<file path="src/rtl/structural_level.sv">
// Registered two-input gate library stage: NOT/AND/OR/XOR/NAND/NOR/XNOR built from gate primitives.
// Optional registered invariant checker with sticky err output, enabled by STRUCTURAL_LEVEL_SELFCHECK_EN.
module structural_level #(
    parameter int WIDTH = 1
) (
    input  logic             clk,
    input  logic             rst,
    input  logic             en,
    input  logic [WIDTH-1:0] a,
    input  logic [WIDTH-1:0] b,
    output logic [WIDTH-1:0] c_not_a,
    output logic [WIDTH-1:0] c_not_b,
    output logic [WIDTH-1:0] c_and,
    output logic [WIDTH-1:0] c_or,
    output logic [WIDTH-1:0] c_xor,
    output logic [WIDTH-1:0] c_nand,
    output logic [WIDTH-1:0] c_nor,
`ifdef STRUCTURAL_LEVEL_SELFCHECK_EN
    output logic [WIDTH-1:0] c_xnor,
    output logic             err
`else
    output logic [WIDTH-1:0] c_xnor
`endif
);

    wire [WIDTH-1:0] not_a_n, not_b_n, and_n, or_n, xor_n, nand_n, nor_n, xnor_n;

    logic [WIDTH-1:0] not_a_q, not_b_q, and_q, or_q, xor_q, nand_q, nor_q, xnor_q;

    // One primitive per bit per function; bits never interact.
    for (genvar i = 0; i < WIDTH; i++) begin : g_gate
        not  u_not_a (not_a_n[i], a[i]);
        not  u_not_b (not_b_n[i], b[i]);
        and  u_and   (and_n[i],   a[i], b[i]);
        or   u_or    (or_n[i],    a[i], b[i]);
        xor  u_xor   (xor_n[i],   a[i], b[i]);
        nand u_nand  (nand_n[i],  a[i], b[i]);
        nor  u_nor   (nor_n[i],   a[i], b[i]);
        xnor u_xnor  (xnor_n[i],  a[i], b[i]);
    end

    // Reset zeroes everything, including the inverting outputs, and wins over en.
    always_ff @(posedge clk) begin
        if (rst) begin
            not_a_q <= '0;
            not_b_q <= '0;
            and_q   <= '0;
            or_q    <= '0;
            xor_q   <= '0;
            nand_q  <= '0;
            nor_q   <= '0;
            xnor_q  <= '0;
        end else if (en) begin
            not_a_q <= not_a_n;
            not_b_q <= not_b_n;
            and_q   <= and_n;
            or_q    <= or_n;
            xor_q   <= xor_n;
            nand_q  <= nand_n;
            nor_q   <= nor_n;
            xnor_q  <= xnor_n;
        end
    end

    assign c_not_a = not_a_q;
    assign c_not_b = not_b_q;
    assign c_and   = and_q;
    assign c_or    = or_q;
    assign c_xor   = xor_q;
    assign c_nand  = nand_q;
    assign c_nor   = nor_q;
    assign c_xnor  = xnor_q;

`ifdef STRUCTURAL_LEVEL_SELFCHECK_EN
    wire [WIDTH-1:0] v_nand, v_nor, v_xnor, t_not, v_not, v_any;
    logic            cap_q;
    logic            err_q;

    // Each v_* bit is 1 when its invariant is broken on that bit.
    for (genvar i = 0; i < WIDTH; i++) begin : g_chk
        xnor u_v_nand (v_nand[i], nand_q[i], and_q[i]);
        xnor u_v_nor  (v_nor[i],  nor_q[i],  or_q[i]);
        xnor u_v_xnor (v_xnor[i], xnor_q[i], xor_q[i]);
        xor  u_t_not  (t_not[i],  not_a_q[i], not_b_q[i]);
        xor  u_v_not  (v_not[i],  t_not[i],   xor_q[i]);
        or   u_v_any  (v_any[i],  v_nand[i], v_nor[i], v_xnor[i], v_not[i]);
    end

    // Outputs are only meaningful after a capture, so the check is gated by cap_q.
    always_ff @(posedge clk) begin
        if (rst) begin
            cap_q <= 1'b0;
            err_q <= 1'b0;
        end else begin
            cap_q <= en;
            if (cap_q && (|v_any))
                err_q <= 1'b1;
        end
    end

    assign err = err_q;
`endif

endmodule

</file>
<file path="config.mk">
export PLATFORM = asap7
export DESIGN_NAME = structural_level
export DESIGN_NICKNAME = d
export VERILOG_FILES = /design/src/rtl/structural_level.sv
export SDC_FILE = /design/constraint.sdc
export NUM_CORES = 1
export LEC_CHECK = 0
export BUFFER_PORTS_ARGS = -buffer_cell BUFx2_ASAP7_75t_R
export CAP_MARGIN = 20
export CORE_AREA = 1 1 5.1 5.3
export CORNER = WC
export DETAILED_ROUTE_END_ITERATION = 12
export DIE_AREA = 0 0 6.1 6.3
export GPL_ROUTABILITY_DRIVEN = 0
export PLACE_DENSITY = 0.64
export SLEW_MARGIN = 15
export SYNTH_ARGS = -nofsm -noshare
export SYNTH_HDL_FRONTEND = slang
export SYNTH_SLANG_ARGS = --single-unit
</file>
<file path="constraint.sdc">
# times in ps, capacitances in fF
create_clock -name clk -period 160 [get_ports clk]
set_input_delay 0 -clock clk [delete_from_list [all_inputs] [get_ports clk]]
set_output_delay 0 -clock clk [all_outputs]
set_load 5 [all_outputs]
</file>
==> results_dict.tcl, run 1 <==
set metrics [dict create \
    syn_area_per_cell_sq_um 0.128 \
    cts_htree_levels 1 \
    synth_nets 45 \
    layout_min_cycle_time_ps 193 \
    fill_cells 89 \
    synth_area_sq_um 5.10 \
    tightestPinTransition_ps 41.0 \
    path_cells "INVx1, BUFx3" \
    cp-startpoint "c_nand" \
    ant_nets 0 \
    clock_skew_ps 0 \
    outcome "complete, but fails checks" \
    fin_nets 71 \
    grt_max_degree 6 \
    ff2ff_path_depth 3 \
    die_x_microns 6.10 \
    die_area_sq_um 38.4 \
    worstReg2RegEnd "c_nor" \
    yosys.area.top_type "DFFHQNx1" \
    max_stage_delay_ps 83 \
    power_mw 0.110 \
    cp_max_fo 2 \
    core_sq_um 16.4 \
    num_antenna_cells 0 \
    violations "setup timing" \
    drc 0 \
    seq_area_frac_synth_pct 45.7 \
    overflow 0 \
    yosys_warnings 1 \
    register_area_sq_um 2.33 \
    ys.flop_type "DFFHQNx1" \
    dpl_cell_area_sq_um 6.81 \
    ys_top_cells_by_area "DFFHQNx1, OA211x2, INVx1, NAND2x1, AOI21x1" \
    synth.distinct_cells 16 \
    clk_pin_slew_ps 23 \
    ir_worst_vdd_v 0.00287 \
    ctsLongestPathBuffers 2 \
    rows 15 \
    grt_pass1_wl_microns 148 \
    critPathTopFamily "flip-flops" \
    grt_pass1_vias 383 \
    final.period_utilization_pct 121 \
    required_ps 160 \
    hold_viol 0 \
    crit_buf_inv 2 \
    grtUsageTotal_pct 3.31 \
    synth_top_area_share_pct 45.7 \
    slew_headroom_pct 87.2 \
    worst_slack_ps -33.2 \
    cts_tree "built" \
    drt_iter0_drc 7 \
    min_path_type "in -> reg" \
    routedWlPerCell_microns 0.883 \
    ys_ff_latch 8 \
    async_reset_ff_share_pct 0 \
    clk_latency_ps 54 \
    numCtsBuffers 3 \
    power_leakage_nw 106 \
    drv_cap 0 \
    first_pass_iters 2 \
    rr_startpoint "c_nor" \
    cpMaxStageDelayCell "DFFHQNx1" \
    port_buffers 12 \
    rrSetupSlack_ps -24 \
    multi_input_area_sq_um 1.85 \
    placed_cells 81 \
    start_kind "flop" \
    final-max-slew-violation-count 0 \
    cp.arrival_ps 193 \
    netlist_instances 40 \
    numClockSinks 8 \
    power.density_mw_per_mm2 13400 \
    synth_common_cells "INVx1, DFFHQNx1, OA211x2" \
    setup_viol 13 \
    syn2layout_area_growth_pct 60.3 \
    max_freq_mhz 5180 \
    via_per_inst 4.22 \
    dp_hpwl_microns 65.8 \
    final_area_sq_um 8.18 \
    hold_depth 3 \
    vias 397 \
    boundaryPins 13 \
    path_depth 2 \
    layout.cells.non_filler 94 \
    yosys.cell_count.top_type "INVx1" \
    die_height_microns 6.30 \
    path_class "reg -> out" \
    layout-drive-gt1-share_pct 64.1 \
    cp-endpoint "c_nand" \
    ctsRootBufferMaster "BUFx2" \
    end_kind "output pin" \
    drt_wl_total_microns 83 \
    start_util_pct 31.1 \
    rsz0062_at_grt "yes" \
]
==> repair_timing <==
action | in CTS | in global routing
pin swaps | 0 | 2
cloned | 0 | 0
gates resized for setup | 20 | 1
setup buffers | 4 | 2
endpoints found under the hold margin | 3 | 0
setup endpoints to repair | 9 | 14
hold buffers | 4 | 0
==> report_power, final <==
part	leakage (nW)	internal, mW	switching (mW)
sequential	22.4	0.0500	0.00145
clock	2.83	0.0149	0.0145
combinational	81.2	0.0151	0.0140
total	106	0.0799	0.0300
==> worst min path at each step <==
stage,slack (ps),end,startpoint
global route,11,c_nand,en
CTS,8,c_nor,en
global placement,30,c_nor,rst
detailed placement,30,c_nor,rst
floorplan,-9,c_nor,rst
finish,8,c_nand,en
==> metal layers <==
layer / vias to the layer above / wire (microns) / track usage, %
M7: - / 0 / 0
M6: 0 / 0 / 0
M5: 0 / 6 / 2.94
M4: 14 / 10 / 2.52
M3: 22 / 36 / 5.29
M2: 195 / 30 / 5.95
M1: 166 / - / -
==> layout by cell type, fill, tap and decap left out, types with 2 or more instances in the layout <==
cell / instances
BUFx2: 15
BUFx3: 9
DFFHQNx1: 8
INVx2: 5
INVx1: 5
BUFx6f: 5
OA211x2: 4
NAND2x1: 3
OR2x2: 2
AOI21x1: 2
==> tightest hold or removal path, delay by kind of cell <==
family | cells | cell delay (ps)
buf+inv | 1 | 27
compound gates | 1 | 16
simple gates | 1 | 40
==> flip-flops by register name, summed over array words and instances (netlist names) <==
name	flops
c_xnor	1
c_nand	1
c_and	1
c_not_b	1
c_or	1
c_not_a	1
c_xor	1
c_nor	1
==> final cells by class <==
class	count	area share, %
Multi-Input combinational cell	17	22.6
Timing Repair Buffer	26	29.2
Inverter	10	6.24
Clock buffer	3	2.67
Tap cell	30	10.7
Sequential cell	8	28.5
==> logic make-up (layout without fill, tap and decap cells) <==
group                     after synthesis  after routing  share of synthesized area, %
xor gates and xnor gates                1              1                          3.43
DFF                                     8              8                          45.7
AOI/OAI and AO/OA                       8              8                          19.1
buffers and inverters                  15             39                          18.0
and+or+nand+nor                         8              8                          13.7
==> per-stage QoR <==
step	TNS [ps]	utilization (%)	hold slack [ps]	worst slack [ps]
after global placement	-16.0	41.5	30.0	-3.73
after CTS	-310	48.9	8.28	-38.7
after detailed placement	-25.9	41.5	30.2	-6.37
after global routing	-421	49.9	10.7	-41.8
final	-313	49.9	8.47	-33.2
after floorplan	-170	-	-8.68	-43.0
(Power assumes the default switching activity.)
==> inputs of run 2 (changes only) <==
- PLACE_DENSITY: 0.64 -> 0.63
- clock period: 160 -> 200 ps (I/O delays scaled with it)
==> results_dict.tcl, run 2 (synthesized netlist as in run 1, its figures left out) <==
set metrics [dict create \
    numCtsBuffers 3 \
    required_ps 200 \
    slew_headroom_pct 86.1 \
    routedWlPerCell_microns 0.989 \
    cts_tree "built" \
    via_per_inst 4.13 \
    boundaryPins 13 \
    grt_pass1_vias 343 \
    grt_pass1_wl_microns 145 \
    clock_skew_ps 0 \
    setup_viol 0 \
    hold_viol 0 \
    grtUsageTotal_pct 3.27 \
    drc 0 \
    power_frac_comb_pct 22.6 \
    ff2ff_path_depth 3 \
    first_pass_iters 2 \
    ctsLongestPathBuffers 2 \
    outcome "finished clean" \
    core_sq_um 16.4 \
    layout-drive-gt1-share_pct 59.6 \
    port_buffers 12 \
    start_kind "flop" \
    layout.cells.non_filler 87 \
    vias 359 \
    drv_cap 0 \
    clk_pin_slew_ps 23 \
    path_class "reg -> out" \
    tightestPinTransition_ps 44.6 \
    final_cell_mix "BUFx2, DFFHQNx1, BUFx3, INVx2, INVx1" \
    numClockSinks 8 \
    fin_util_pct 44.4 \
    ir_worst_vdd_v 0.00270 \
    fin_nets 64 \
    pwr-share-clk_pct 28.3 \
    syn2layout_area_growth_pct 42.9 \
    final-max-slew-violation-count 0 \
    ant_nets 0 \
    cts_htree_levels 1 \
    p_int_mw 0.0604 \
    num_antenna_cells 0 \
    die_height_microns 6.30 \
    power_frac_seq_pct 49.1 \
    dp_hpwl_microns 65.3 \
    end_kind "output pin" \
    switching_share_pct 27.9 \
    power_leakage_nw 84.9 \
    ctsRootBufferMaster "BUFx2" \
    drt_wl_total_microns 86 \
    die_area_sq_um 38.4 \
    hold_depth 3 \
    drt_iter0_drc 5 \
    clk_latency_ps 54 \
    power.density_mw_per_mm2 11500 \
    layout_min_cycle_time_ps 196 \
    rsz0062_at_grt "yes" \
    grt_max_degree 8 \
    cp.arrival_ps 196 \
    overflow 0 \
    cp_max_fo 2 \
    min_path_type "in -> reg" \
    placed_cells 78 \
    start_util_pct 31.1 \
    final.period_utilization_pct 97.9 \
    rows 15 \
    p_sw_mw 0.0234 \
    max_freq_mhz 5110 \
    final_common_cell "BUFx2" \
    die_x_microns 6.10 \
]
[run 2: per-stage QoR]
step	TNS (ps)	worst slack, ps	hold WS (ps)	instance area (sq um)	power [mW]
finish	0	4.13	2.11	7.29	0.0839
global route	-8.76	-5.46	0.381	7.29	0.0872
CTS	0	0.704	1.49	7.13	0.0836
detailed placement	0	15.4	29.2	6.52	0.0588
global placement	0	17.0	28.8	6.52	0.0588
floorplan	-10.4	-3.01	-8.68	5.16	0.0555
[run 2: layer usage]
layer	wire length, microns	share of wire [%]	global-route usage, %
M7	0	0	0
M6	0	0	0
M5	3	3.5	2.50
M4	11	13	2.52
M3	39	45	5.29
M2	31	36	6.16
[run 2: layout make-up]
type / count / area (sq um)
Clock buffer: 3 / 0.219
Fill cell: 86 / 9.11
Inverter: 10 / 0.510
Multi-Input combinational cell: 17 / 1.85
Sequential cell: 8 / 2.33
Tap cell: 30 / 0.875
Timing Repair Buffer: 19 / 1.50
[run 2: power by group through the flow]
stage          sequential (mW)  combinational [mW]  clock, mW
2_1_floorplan           0.0422              0.0132          0
3_3_place_gp            0.0423              0.0165          0
3_5_place_dp            0.0424              0.0165          0
4_1_cts                 0.0412              0.0181     0.0243
5_1_grt                 0.0412              0.0199     0.0261
6_report                0.0412              0.0190     0.0237
[run 2: path summary, 6_finish.rpt]
path / startpoint / end / slack [ps]
worst max-delay path: c_nand / c_nand / 4
worst min-delay path: b / c_nor / 2
worst max register to register: c_xnor / c_xnor / 13
worst min register to register: c_nand / c_nand / 88
[run 2: what timing repair did]
action	in CTS	in global routing
endpoints found under the hold margin	3	0
pin swaps	0	0
endpoints found under the setup margin	3	8
hold buffers	4	0
cloned	0	0
resized for setup	2	6
setup buffers	1	1
[run 2: critical path: stages (launching register included)]
cell,delay (ps)
DFFHQNx1,84
INVx1,20
BUFx3,37
==> inputs of run 3 (changes only) <==
- BUFFER_PORTS_ARGS: -buffer_cell BUFx2_ASAP7_75t_R -> -buffer_cell BUFx3_ASAP7_75t_R
==> results_dict.tcl, run 3 (synthesized netlist as in run 1, its figures left out) <==
set metrics [dict create \
    wl_m3_microns 32 \
    start_kind "flop" \
    core_sq_um 16.4 \
    die_x_microns 6.10 \
    path_class "reg -> out" \
    wl_m4_microns 10 \
    routedWlPerCell_microns 0.894 \
    worstReg2RegEnd "c_nor" \
    fill_cells 83 \
    die_height_microns 6.30 \
    placed_cells 77 \
    clk_latency_ps 53 \
    wl_m2_microns 29 \
    drt_iter0_drc 1 \
    ctsLongestPathBuffers 2 \
    layout.cells.non_filler 85 \
    pwr-share-clk_pct 28.3 \
    clock_skew_ps 0 \
    hold_depth 4 \
    hp-start "a" \
    final_area_sq_um 7.20 \
    dpl_cell_area_sq_um 6.62 \
    required_ps 200 \
    clk_pin_slew_ps 23 \
    worst_slack_ps 5.68 \
    grt_pass1_vias 345 \
    setup_viol 0 \
    die_area_sq_um 38.4 \
    rr_startpoint "c_nor" \
    cp.arrival_ps 194 \
    outcome "finished clean" \
    final-max-slew-violation-count 0 \
    rsz0062_at_grt "yes" \
    p_int_mw 0.0602 \
    dp_hpwl_microns 60.3 \
    drt_wl_total_microns 76 \
    ff2ff_path_depth 3 \
    port_buffers 12 \
    power_leakage_nw 85.7 \
    vias 341 \
    cts_htree_levels 1 \
    rrSetupSlack_ps 18 \
    ir_worst_vdd_v 0.00217 \
    first_pass_iters 2 \
    grt_pass1_wl_microns 132 \
    tightestPinTransition_ps 50.4 \
    layout_min_cycle_time_ps 194 \
    drc 0 \
    hold-worst-slack_ps 0.166 \
    ctsRootBufferMaster "BUFx2" \
    final_cell_mix "BUFx3, DFFHQNx1, BUFx2, INVx2, INVx1" \
    overflow 0 \
    pre_cts_ws_ps 24.1 \
    power_frac_comb_pct 22.3 \
    hold_viol 0 \
    start_util_pct 31.1 \
    p_sw_mw 0.0230 \
    fin_nets 62 \
    numClockSinks 8 \
    drv_cap 0 \
    grt_max_degree 13 \
    layout-drive-gt1-share_pct 58.2 \
    slew_headroom_pct 84.3 \
    cp_max_fo 2 \
    rows 15 \
    final.period_utilization_pct 97.2 \
    syn2layout_area_growth_pct 41.1 \
    max_freq_mhz 5150 \
    final_common_cell "BUFx3" \
    numCtsBuffers 3 \
    via_per_inst 4.01 \
    power_frac_seq_pct 49.4 \
    min_path_type "in -> reg" \
    cts_tree "built" \
    switching_share_pct 27.6 \
    hold_end "c_xnor" \
    boundaryPins 13 \
    register_area_sq_um 2.33 \
    grtUsageTotal_pct 2.87 \
    ant_nets 0 \
    end_kind "output pin" \
    multi_input_area_sq_um 1.85 \
    power.density_mw_per_mm2 11600 \
    num_antenna_cells 0 \
]
-- run 3: cell type report --
cell class | count | share of cell area (%)
Sequential cell | 8 | 32.4
Multi-Input combinational cell | 17 | 25.7
Timing Repair Buffer | 17 | 19.6
Tap cell | 30 | 12.1
Inverter | 10 | 7.09
Clock buffer | 3 | 3.04
-- run 3: worst max path at each step --
stage	startpoint	endpoint	depth (start not counted)
after floorplan	c_or	c_or	3
after global placement	en	c_or	4
after detailed placement	en	c_or	4
after CTS	c_and	c_and	2
after global routing	c_nand	c_nand	2
final	c_nand	c_nand	2
-- run 3: per-layer routing --
| layer | global-route usage [%] | share of wire (%) |
|---|---|---|
| M3 | 4.31 | 42 |
| M5 | 2.07 | 3.9 |
| M4 | 2.06 | 13 |
| M2 | 6.05 | 38 |
| M6 | 0 | 0 |
| M7 | 0 | 0 |
-- run 3: timing repair --
item                                    in CTS  in global routing
setup buffers                                0                  1
endpoints found under the hold margin        4                  0
gates resized for setup                      0                  0
endpoints found under the setup margin       0                  2
hold buffers                                 4                  0
-- run 3: critical path, stage by stage, from the launching register on --
cell and delay [ps]:
DFFHQNx1 84, INVx1 20, BUFx3 37
-- run 3: power by group through the flow --
stage / registers, mW / logic, mW / clock network [mW]
after detailed placement: 0.0423 / 0.0176 / 0
after global placement: 0.0424 / 0.0176 / 0
after CTS: 0.0412 / 0.0186 / 0.0240
after floorplan: 0.0422 / 0.0132 / 0
after global routing: 0.0412 / 0.0195 / 0.0249
final: 0.0412 / 0.0186 / 0.0236
-- run 3: per-stage QoR --
stage / TNS (ps) / total power [mW] / util [%]
after CTS: 0 / 0.0838 / 43.5
final: 0 / 0.0833 / 43.9
after global routing: -2.08 / 0.0857 / 43.9
after global placement: 0 / 0.0599 / 40.4
after detailed placement: 0 / 0.0599 / 40.4
after floorplan: -10.4 / 0.0555 / -
